### config.mk
export PLATFORM = asap7
export DESIGN_NAME = dot_accumulator
export DESIGN_NICKNAME = d
export VERILOG_FILES = /design/src/rtl/dot_pkg.sv /design/src/rtl/dot_accumulator_mul.sv /design/src/rtl/dot_accumulator.sv
export SDC_FILE = /design/constraint.sdc
export NUM_CORES = 1
export LEC_CHECK = 0
export BUFFER_PORTS_ARGS = -buffer_cell BUFx2_ASAP7_75t_R
export CORE_MARGIN = 1.5
export CORE_UTILIZATION = 44
export CORNER = BC
export DETAILED_ROUTE_END_ITERATION = 16
export HOLD_SLACK_MARGIN = 12.0
export PLACE_DENSITY = 0.68
export SYNTH_ARGS = -nofsm -noshare
export SYNTH_HDL_FRONTEND = slang
export SYNTH_SLANG_ARGS = --single-unit
export TNS_END_PERCENT = 5
### constraint.sdc
# times in ps, capacitances in fF
create_clock -name clk -period 390 [get_ports clk]
set_input_delay 39 -clock clk [delete_from_list [all_inputs] [get_ports clk]]
set_output_delay 39 -clock clk [all_outputs]
set_load 1 [all_outputs]
### src/rtl/dot_pkg.sv
// Shared types and sizing helpers for the dot-product accumulator.
package dot_pkg;

    localparam int unsigned OPND_W = 4;
    localparam int unsigned PROD_W = 8;

    typedef enum logic {
        ACCUM = 1'b0,
        HOLD  = 1'b1
    } state_e;

    // Sum of len full-scale products fits without overflow.
    function automatic int unsigned acc_width(input int unsigned len);
        return PROD_W + int'($clog2(len));
    endfunction

    function automatic int unsigned cnt_width(input int unsigned len);
        return (len > 1) ? int'($clog2(len)) : 1;
    endfunction

endpackage

### src/rtl/dot_accumulator_mul.sv
// Combinational 4x4 unsigned array multiplier with scalar bit ports.
module dot_mul4x4
    import dot_pkg::*;
(
    input  logic a0_i,
    input  logic a1_i,
    input  logic a2_i,
    input  logic a3_i,
    input  logic b0_i,
    input  logic b1_i,
    input  logic b2_i,
    input  logic b3_i,
    output logic p0_o,
    output logic p1_o,
    output logic p2_o,
    output logic p3_o,
    output logic p4_o,
    output logic p5_o,
    output logic p6_o,
    output logic p7_o
);

    logic [OPND_W-1:0] a;
    logic [OPND_W-1:0] b;
    logic [PROD_W-1:0] p;

    assign a = {a3_i, a2_i, a1_i, a0_i};
    assign b = {b3_i, b2_i, b1_i, b0_i};

    // Sum of shifted AND-gated partial-product rows.
    always_comb begin
        p = '0;
        for (int i = 0; i < int'(OPND_W); i++) begin
            p = p + (PROD_W'({OPND_W{b[i]}} & a) << i);
        end
    end

    assign {p7_o, p6_o, p5_o, p4_o, p3_o, p2_o, p1_o, p0_o} = p;

endmodule

### src/rtl/dot_accumulator.sv
// Pipelined MAC: accumulates LEN products of 4-bit operand pairs into one sum.
// Optional DOT_PERF_CNT_EN adds a 16-bit count of completed output handshakes.
module dot_accumulator
    import dot_pkg::*;
#(
    parameter  int unsigned LEN   = 4,
    localparam int unsigned ACC_W = acc_width(LEN)
) (
    input  logic              clk,
    input  logic              rst,
    input  logic              in_valid,
    output logic              in_ready,
    input  logic [OPND_W-1:0] in_a,
    input  logic [OPND_W-1:0] in_b,
    output logic              out_valid,
    input  logic              out_ready,
    output logic [ACC_W-1:0]  out_sum,
    output logic              busy
`ifdef DOT_PERF_CNT_EN
    ,
    output logic [15:0]       perf_cnt
`endif
);

    localparam int unsigned     CNT_W     = cnt_width(LEN);
    localparam logic [CNT_W-1:0] LAST_TERM = CNT_W'(LEN - 1);

    state_e            state_q,     state_d;
    logic [CNT_W-1:0]  term_cnt_q,  term_cnt_d;
    logic [PROD_W-1:0] prod_q,      prod_d;
    logic              prod_v_q,    prod_v_d;
    logic              prod_last_q, prod_last_d;
    logic              prod_first_q, prod_first_d;
    logic [ACC_W-1:0]  acc_q,       acc_d;
    logic [ACC_W-1:0]  out_sum_q,   out_sum_d;
    logic              out_valid_q, out_valid_d;

    logic [PROD_W-1:0] mul_p;
    logic              accept_c;
    logic              out_hs_c;
    logic [ACC_W-1:0]  acc_sum_c;

    dot_mul4x4 u_mul (
        .a0_i (in_a[0]),
        .a1_i (in_a[1]),
        .a2_i (in_a[2]),
        .a3_i (in_a[3]),
        .b0_i (in_b[0]),
        .b1_i (in_b[1]),
        .b2_i (in_b[2]),
        .b3_i (in_b[3]),
        .p0_o (mul_p[0]),
        .p1_o (mul_p[1]),
        .p2_o (mul_p[2]),
        .p3_o (mul_p[3]),
        .p4_o (mul_p[4]),
        .p5_o (mul_p[5]),
        .p6_o (mul_p[6]),
        .p7_o (mul_p[7])
    );

    always_ff @(posedge clk or posedge rst) begin
        if (rst) begin
            state_q      <= ACCUM;
            term_cnt_q   <= '0;
            prod_q       <= '0;
            prod_v_q     <= 1'b0;
            prod_last_q  <= 1'b0;
            prod_first_q <= 1'b0;
            acc_q        <= '0;
            out_sum_q    <= '0;
            out_valid_q  <= 1'b0;
        end else begin
            state_q      <= state_d;
            term_cnt_q   <= term_cnt_d;
            prod_q       <= prod_d;
            prod_v_q     <= prod_v_d;
            prod_last_q  <= prod_last_d;
            prod_first_q <= prod_first_d;
            acc_q        <= acc_d;
            out_sum_q    <= out_sum_d;
            out_valid_q  <= out_valid_d;
        end
    end

    always_comb begin
        state_d      = state_q;
        term_cnt_d   = term_cnt_q;
        prod_d       = prod_q;
        prod_v_d     = 1'b0;
        prod_last_d  = prod_last_q;
        prod_first_d = prod_first_q;
        acc_d        = acc_q;
        out_sum_d    = out_sum_q;
        out_valid_d  = out_valid_q;
        in_ready     = 1'b0;
        accept_c     = 1'b0;
        out_hs_c     = 1'b0;
        acc_sum_c    = '0;

        // Stall intake while the closing product drains into the result.
        if (state_q == ACCUM) begin
            in_ready = !(prod_v_q && prod_last_q);
        end
        accept_c = in_valid && in_ready;

        if (accept_c) begin
            prod_d       = mul_p;
            prod_v_d     = 1'b1;
            prod_last_d  = (term_cnt_q == LAST_TERM);
            prod_first_d = (term_cnt_q == '0);
            term_cnt_d   = (term_cnt_q == LAST_TERM) ? '0 : term_cnt_q + CNT_W'(1);
        end

        acc_sum_c = prod_first_q ? ACC_W'(prod_q) : acc_q + ACC_W'(prod_q);
        if (prod_v_q) begin
            if (prod_last_q) begin
                out_sum_d   = acc_sum_c;
                out_valid_d = 1'b1;
                acc_d       = '0;
                state_d     = HOLD;
            end else begin
                acc_d = acc_sum_c;
            end
        end

        case (state_q)
            HOLD: begin
                out_hs_c = out_valid_q && out_ready;
                if (out_hs_c) begin
                    out_valid_d = 1'b0;
                    state_d     = ACCUM;
                end
            end
            default: ;
        endcase
    end

    assign out_valid = out_valid_q;
    assign out_sum   = out_sum_q;
    assign busy      = (term_cnt_q != '0) || prod_v_q || (state_q == HOLD);

`ifdef DOT_PERF_CNT_EN
    logic [15:0] perf_cnt_q;

    always_ff @(posedge clk or posedge rst) begin
        if (rst) begin
            perf_cnt_q <= '0;
        end else if (out_hs_c) begin
            perf_cnt_q <= perf_cnt_q + 16'd1;
        end
    end

    assign perf_cnt = perf_cnt_q;
`endif

endmodule

==> run summary, run 1 <==
Drt first pass iters = 4
Design internal power = 0.0005857 W
Gr usage total = 0.05104
Power Dens Cells = 22360 nW/um^2
DRT iter0 DRCs = 69
Post-synthesis cell count = 293
Register area share after synthesis = 0.3491
Clock network power share = 0.095
Routed M2 length = 243 um
Final Hold Fails = 0
IO Count = 25
Max IR drop VDD = 5.549 mV
CTS Root Cell = BUFx2
TNS Setup = 0 ps
Ys Warns = 1
Sequential power share = 0.344
Routed vias = 2513
Final Critical Period = 326.7 ps
CTS clk-pin slew, worst paths = 23 ps
Drt via density = 6.236
Max H-tree Level = 2
Fillers = 457
Pre-CTS setup slack = 67.71 ps
Final Worst Setup Slack = 63.28 ps
Leakage Power = 22.30 nW
Final Max Tran Viols = 0
Arrival @ worst endpoint = 353 ps
CTS buffer count = 5
Stages on worst setup path = 11
Finish-stage setup viols = 0
Post-CTS setup buffer count = 0
Critical path class = reg2reg
R2R Setup Slk = 63 ps
Mapped Avg Cell Area = 0.1297 um^2
IO buf count = 24
Fin nets = 355
FF+latch area = 13.27 um^2
M4 wire len = 39 um
Crit path from = prod_q[1]
Initial Utilization = 0.4620
Share of cells above drive strength 1 = 0.3383
Highest-count cells in the layout ignoring fill and taps = 46 x INVx1, 35 x DFFASRHQNx1, 35 x TIEHIx1
Clk buf depth = 2
Post_cts resized = 0
Final WL = 614 um
Worst skew pair latency = 38 ps
Status = complete, no violations
Worst r2r src = prod_q[1]
CP peak stage delay = 61 ps
Row count = 33
Overflow after GRT = 0
Vias in the first global route = 2242
Post-cts hold buffer count = 0
Tightest Pin Transition = 208.0 ps
CP max stage cell = DFFASRHQNx1
DP HPWL = 461.7 um
Largest net degree at the start of global routing = 36
Area of the core = 82.27 um^2
Die W = 12.29 um
Max Fclk = 3.061 GHz
Crit path to = out_sum[9]
CTS tree = built
First-pass GRT wire length = 1.026 mm
R2R depth = 11
Hold Path Class = in2reg
Worst EP required = 416 ps
Die height = 12.29 um
M3 routed WL = 310 um
Number of diodes = 0
Logic pwr share = 0.561
Synth-to-layout area growth = 11.16%
WP buf/inv = 0
Most common cell after layout, fill and taps aside = INVx1
Multi-input gate area = 20.94 um^2
CTS Sinks = 35
Crit-path cells = OA211x2 -> OR3x1 -> MAJx2 -> MAJx2 -> MAJx2 -> MAJx2 -> FAx1 -> AND2x2 -> XNOR2x2 -> AND3x1 -> AO21x1
Unrepaired setup endpoints after global routing = no
Main synth FF type = DFFASRHQNx1
Reg-to-reg endpoint = out_sum[9]
Critical-path maximum fanout = 5
Seq cells post-synth = 35
Synth cell types = 33
CP top delay family = adder cells
Crit share post-route = 0.8378
Slew HR = 0.3502
Async S/R FF share, synth = 1.000
Crit end category = flip-flop
Tot Pwr = 0.0009448 W
Syn Std Cell Area = 38.01 um^2
DRC = 0
Routed WL per cell = 1.524 um
P_sw = 0.0003591 W
DRT antenna net count = 0
Hold slack = 24.91 ps
Startpoint types = flip-flop
Sw frac = 0.3801
Worst Skew = 3.066 ps
Cell mode on critical path = MAJx2
Final Wtd Congestion = 0.5363
Die Area = 151.1 um^2
Top sig layer = M5
Max Cap Viol = 0
[power groups by stage]
stage          sequential (W)  combinational [W]  clock [W]
5_1_grt              0.000332           0.000556  0.0000946
2_1_floorplan        0.000283           0.000534          0
4_1_cts              0.000325           0.000534  0.0000913
6_report             0.000325           0.000530  0.0000896
3_5_place_dp         0.000329           0.000533          0
3_3_place_gp         0.000328           0.000527          0
[cell type report]
class / count / area share
Timing Repair Buffer: 24 / 0.04141
Tap cell: 66 / 0.04555
Clock buffer: 7 / 0.01829
Inverter: 47 / 0.04900
Sequential cell: 35 / 0.3140
Tie cell: 35 / 0.03623
Multi-Input combinational cell: 189 / 0.4955
[worst reg2reg max path, stage delays in order, from the launching register on]
cell,delay [ps]
DFFASRHQNx1,61
OA211x2,39
OR3x1,25
MAJx2,22
MAJx2,26
MAJx2,24
MAJx2,21
FAx1,22
AND2x2,25
XNOR2x2,22
AND3x1,17
AO21x1,12
[flip-flops by register name, indices dropped and copies added (netlist names)]
| name | count |
|---|---|
| prod_v_q | 1 |
| prod_last_q | 1 |
| out_sum | 10 |
| prod_first_q | 1 |
| state_q | 1 |
| term_cnt_q | 2 |
| acc_q | 10 |
| out_valid | 1 |
| prod_q | 8 |
[per-stage QoR]
| stage | instances | util | instance area (um^2) |
|---|---|---|---|
| after floorplan | 327 | - | 39.50 |
| after global placement | 396 | 0.5042 | 41.48 |
| after detailed placement | 396 | 0.5042 | 41.48 |
| after CTS | 403 | 0.5136 | 42.25 |
| after global routing | 403 | 0.5136 | 42.25 |
| final | 403 | 0.5136 | 42.25 |
[cell usage after synthesis, drive strengths merged, types with 3 or more instances]
master	count	area [um^2]
AO22	9	1.181
OA21	16	1.633
NOR2	12	1.050
XOR2	3	0.4811
AND2	24	2.100
AND4	8	0.8165
INV	47	2.070
OR3	11	0.9623
AOI21	4	0.4666
BUF	21	1.691
OA211	3	0.3499
DFFASRHQN	35	13.27
FA	6	1.225
AND3	14	1.225
AO21	18	1.575
XNOR2	16	2.566
AO32	3	0.3499
OA22	5	0.7290
MAJ	9	1.181
OR2	3	0.2624
OAI21	3	0.3499
NAND2	15	1.371
[worst min-delay path by stage]
stage               startpoint         end  slack [ps]  cells past startpoint
floorplan            prod_q[7]   prod_q[7]          45                      1
global placement    out_sum[8]  out_sum[8]          46                      2
detailed placement  out_sum[8]  out_sum[8]          46                      2
CTS                   in_valid   prod_q[7]          24                      3
global route          in_valid   prod_q[7]          24                      3
finish                in_valid   prod_q[7]          25                      3
[layer usage]
layer | global-route usage | up-vias
M6 | 0 | 0
M3 | 0.1050 | 86
M7 | 0 | -
M4 | 0.01481 | 15
M5 | 0.01852 | 0
M2 | 0.1096 | 1412
M1 | - | 1000
[cell families after synthesis]
| family | share of synthesized area |
|---|---|
| xor+xnor | 0.08017 |
| flops | 0.3491 |
| compound gates | 0.1968 |
| other cells | 0.001151 |
| simple gates | 0.2106 |
| buf+inv | 0.09896 |
| fa+ha+maj | 0.06329 |
Note: power is estimated with default switching activity, not from simulation.
==> run 2, diff against run 1 <==
Settings changed: PLACE_DENSITY 0.68 to 0.7.
Clock period 390 ps to 290 ps, I/O delays scaled along.
==> run summary, run 2 (synthesis gave the netlist of run 1 again) <==
Unrepaired setup endpoints after global routing = yes
Final Worst Setup Slack = -6.658 ps
Die Area = 151.1 um^2
Crit path from = prod_q[2]
Cell mode on critical path = MAJx2
CP max stage cell = DFFASRHQNx1
IO Count = 25
Routed WL per cell = 1.454 um
Drt first pass iters = 4
Row count = 33
CTS buffer count = 5
Die W = 12.29 um
Crit end category = flip-flop
DP HPWL = 487.8 um
Area of the core = 82.27 um^2
Number of diodes = 0
DRC = 0
Final Wtd Congestion = 0.5367
Most common cell after layout, fill and taps aside = INVx1
Crit share post-route = 1.023
Crit-path cells = OA211x2 -> OR3x1 -> MAJx2 -> MAJx2 -> MAJx2 -> MAJx2 -> FAx1 -> AND2x2 -> XNOR2x2 -> AND3x1 -> AO21x1
Hold Path Class = in2reg
Max Fclk = 3.371 GHz
Worst EP required = 314 ps
IO buf count = 24
Vias in the first global route = 2453
Slew HR = 0.7511
CTS clk-pin slew, worst paths = 24 ps
Critical-path maximum fanout = 5
Highest-count cells in the layout ignoring fill and taps = 46 x INVx1, 35 x DFFASRHQNx1, 35 x TIEHIx1
Tightest Pin Transition = 79.65 ps
Max H-tree Level = 2
Worst r2r src = prod_q[2]
Final Max Tran Viols = 0
Arrival @ worst endpoint = 321 ps
Initial Utilization = 0.4620
Leakage Power = 23.90 nW
Routed vias = 2554
DRT antenna net count = 0
Die height = 12.29 um
Final WL = 618 um
Power Dens Cells = 29850 nW/um^2
Finish-stage setup viols = 1
Critical path class = reg2reg
Final Hold Fails = 0
Status = complete, but fails checks
Fin nets = 376
Final Critical Period = 296.7 ps
Gr usage total = 0.05167
CTS Sinks = 35
Worst Skew = 3.731 ps
Max Cap Viol = 0
Share of cells above drive strength 1 = 0.3788
CP peak stage delay = 54 ps
Max IR drop VDD = 6.877 mV
Post_cts resized = 0
Pre-CTS setup slack = -2.833 ps
Post-cts hold buffer count = 0
First-pass GRT wire length = 1.050 mm
Failing checks = setup timing
CTS tree = built
Clk buf depth = 2
Worst skew pair latency = 38 ps
Hold slack = 14.77 ps
Startpoint types = flip-flop
Synth-to-layout area growth = 15.92%
DRT iter0 DRCs = 70
Hold_sp = in_valid
Drt via density = 6.009
CTS Root Cell = BUFx2
Overflow after GRT = 0
Largest net degree at the start of global routing = 36
==> run 2: changes by cell type in the layout (fill, tap and decap cells not counted), sizes merged <==
cell and delta:
BUF +22
==> run 2: report_power, final <==
part	leakage [nW]	switching, W	internal (W)	total [W]
registers	4.02	0.0000955	0.000304	0.000399
clock network	0.533	0.0000581	0.0000551	0.000113
logic	19.3	0.000339	0.000464	0.000803
total	23.9	0.000492	0.000823	0.00132
==> run 2: worst max-delay path: cells and delay by family (launching register included) <==
family | cells | cell delay (ps)
adder cells (fa/ha/maj) | 5 | 106
AND/OR/NAND/NOR | 3 | 61
flip-flops | 1 | 54
AO/OA/AOI/OAI | 2 | 40
XOR/XNOR | 1 | 21
==> run 2: worst paths after layout <==
path	endpoint	slack, ps	cells after the start
max reg2reg	out_sum[9]	-7	11
min	prod_q[7]	15	3
min in group asynchronous	acc_q[6]	15	3
max	out_sum[9]	-7	11
min reg2reg	out_sum[8]	46	2
max in group asynchronous	acc_q[1]	255	3
==> run 2: repair_timing <==
| action | in CTS | in global routing |
|---|---|---|
| setup endpoints to repair | 2 | 2 |
| endpoints found under the hold margin | 0 | 0 |
| pin swaps | 1 | 0 |
| setup buffers | 1 | 0 |
==> run 2: final cells by class <==
type,instances,area [um^2]
Sequential cell,35,13.27
Clock buffer,8,0.7436
Timing Repair Buffer,45,3.587
Multi-Input combinational cell,189,20.94
Tap cell,66,1.925
Inverter,47,2.070
Tie cell,35,1.531
Fill cell,469,38.21
==> run 2: metal layers <==
| layer | up-vias | wire length, um | track usage |
|---|---|---|---|
| M1 | 1043 | - | - |
| M2 | 1421 | 244 | 0.1061 |
| M3 | 76 | 331 | 0.1165 |
| M4 | 14 | 28 | 0.01085 |
| M5 | 0 | 13 | 0.01471 |
| M6 | 0 | 0 | 0 |
| M7 | - | 0 | 0 |
==> run 2: per-stage QoR <==
stage	cells	util	area [um^2]	setup TNS [ps]	total power (W)
finish	425	0.5355	44.06	-6.658	0.001315
global route	425	0.5355	44.06	-20.30	0.001369
CTS	425	0.5355	44.06	-5.565	0.001322
global placement	416	0.5254	43.23	0	0.001199
detailed placement	416	0.5254	43.23	-2.833	0.001208
floorplan	327	-	39.50	-23.75	0.001097
==> run 3, diff against run 2 <==
Settings changed: CORE_ASPECT_RATIO set to 0.9.
==> run summary, run 3 (synthesis gave the netlist of run 1 again) <==
CP top delay family = adder cells
Synth-to-layout area growth = 15.88%
R2R depth = 11
Final Hold Fails = 0
Worst r2r src = prod_q[2]
Tightest Pin Transition = 78.48 ps
Critical path class = reg2reg
Reg-to-reg endpoint = out_sum[9]
Final Wtd Congestion = 0.5602
Vias in the first global route = 2335
Worst Skew = 4.040 ps
Max Cap Viol = 0
Slew HR = 0.7548
DRC = 0
M3 routed WL = 309 um
CTS Root Cell = BUFx2
Drt via density = 6.106
Final Worst Setup Slack = -5.021 ps
Drt first pass iters = 4
Worst skew pair latency = 38 ps
CP peak stage delay = 53 ps
Failing checks = setup timing
TNS Setup = -5.021 ps
CTS Sinks = 35
DRT antenna net count = 0
CTS clk-pin slew, worst paths = 23 ps
Startpoint types = flip-flop
Arrival @ worst endpoint = 321 ps
Post-cts hold buffer count = 0
WP buf/inv = 0
IO Count = 25
DRT iter0 DRCs = 44
CTS buffer count = 5
Routed vias = 2583
Final WL = 612 um
Row count = 32
Share of cells above drive strength 1 = 0.3788
Overflow after GRT = 0
Hold slack = 13.51 ps
Largest net degree at the start of global routing = 36
Finish-stage setup viols = 1
Most common cell after layout, fill and taps aside = INVx1
Crit share post-route = 1.017
Critical-path maximum fanout = 5
R2R Setup Slk = -5 ps
Number of diodes = 0
Die Area = 151.2 um^2
Post_cts resized = 0
First-pass GRT wire length = 1.045 mm
DP HPWL = 483.6 um
Power Dens Cells = 29950 nW/um^2
Final Critical Period = 295.0 ps
Routed WL per cell = 1.447 um
Initial Utilization = 0.4501
IO buf count = 24
Gr usage total = 0.05141
CP max stage cell = DFFASRHQNx1
Clk buf depth = 2
Crit path from = prod_q[2]
Cell mode on critical path = MAJx2
CTS tree = built
Hold Path Class = in2async
Fin nets = 376
Max H-tree Level = 2
Crit end category = flip-flop
Worst EP required = 316 ps
Max IR drop VDD = 7.811 mV
Die height = 11.82 um
Area of the core = 84.45 um^2
Status = complete, but fails checks
Final Max Tran Viols = 0
Highest-count cells in the layout ignoring fill and taps = 46 x INVx1, 35 x DFFASRHQNx1, 35 x TIEHIx1
Leakage Power = 23.93 nW
Routed M2 length = 243 um
Crit-path cells = OA211x2 -> OR3x1 -> MAJx2 -> MAJx2 -> MAJx2 -> MAJx2 -> FAx1 -> AND2x2 -> XNOR2x2 -> AND3x1 -> AO21x1
Max Fclk = 3.390 GHz
Die W = 12.80 um
M4 wire len = 46 um
Tot Pwr = 0.001319 W
Unrepaired setup endpoints after global routing = yes
[run 3: through the flow]
step	setup slack [ps]	cell area [um^2]	instances	utilization
5_1_grt	-11.97	44.05	423	0.5216
3_3_place_gp	2.173	43.17	414	0.5112
3_5_place_dp	-1.968	43.17	414	0.5112
2_1_floorplan	-15.52	39.50	327	-
6_report	-5.021	44.05	423	0.5216
4_1_cts	-4.263	44.05	423	0.5216
[run 3: cell type report]
class | count | area [um^2]
inverters | 47 | 2.070
fillers | 446 | 40.40
multi-input cells | 189 | 20.94
clock buffers | 8 | 0.7873
repair buffers | 45 | 3.587
flip-flops and latches | 35 | 13.27
well taps | 64 | 1.866
tie cells | 35 | 1.531
[run 3: worst max path at each step]
| stage | end | slack, ps | cells past startpoint |
|---|---|---|---|
| 2_1_floorplan | out_sum[9] | -16 | 11 |
| 3_3_place_gp | out_sum[9] | 2 | 11 |
| 3_5_place_dp | out_sum[9] | -2 | 11 |
| 4_1_cts | out_sum[9] | -4 | 11 |
| 5_1_grt | out_sum[9] | -12 | 11 |
| 6_report | out_sum[9] | -5 | 11 |
[run 3: layer usage]
layer,global-route usage,share of wire
M7,0,0
M6,0,0
M5,0.01319,0.020
M4,0.01595,0.075
M3,0.1063,0.50
M2,0.1144,0.40
[run 3: what timing repair did]
action                     4_1_cts  5_1_grt
setup endpoints to repair        1        2
setup buffers                    1        0
pin swaps                        0        2
[run 3: worst min-delay path: cells and delay by family]
family / cells / cell delay, ps
buffers and inverters: 3 / 49
[run 3: report_power, final]
part / leakage [nW] / switching, W / internal [W]
combinational: 19.3 / 0.000345 / 0.000464
clock: 0.565 / 0.0000585 / 0.0000584
sequential: 4.02 / 0.0000892 / 0.000304
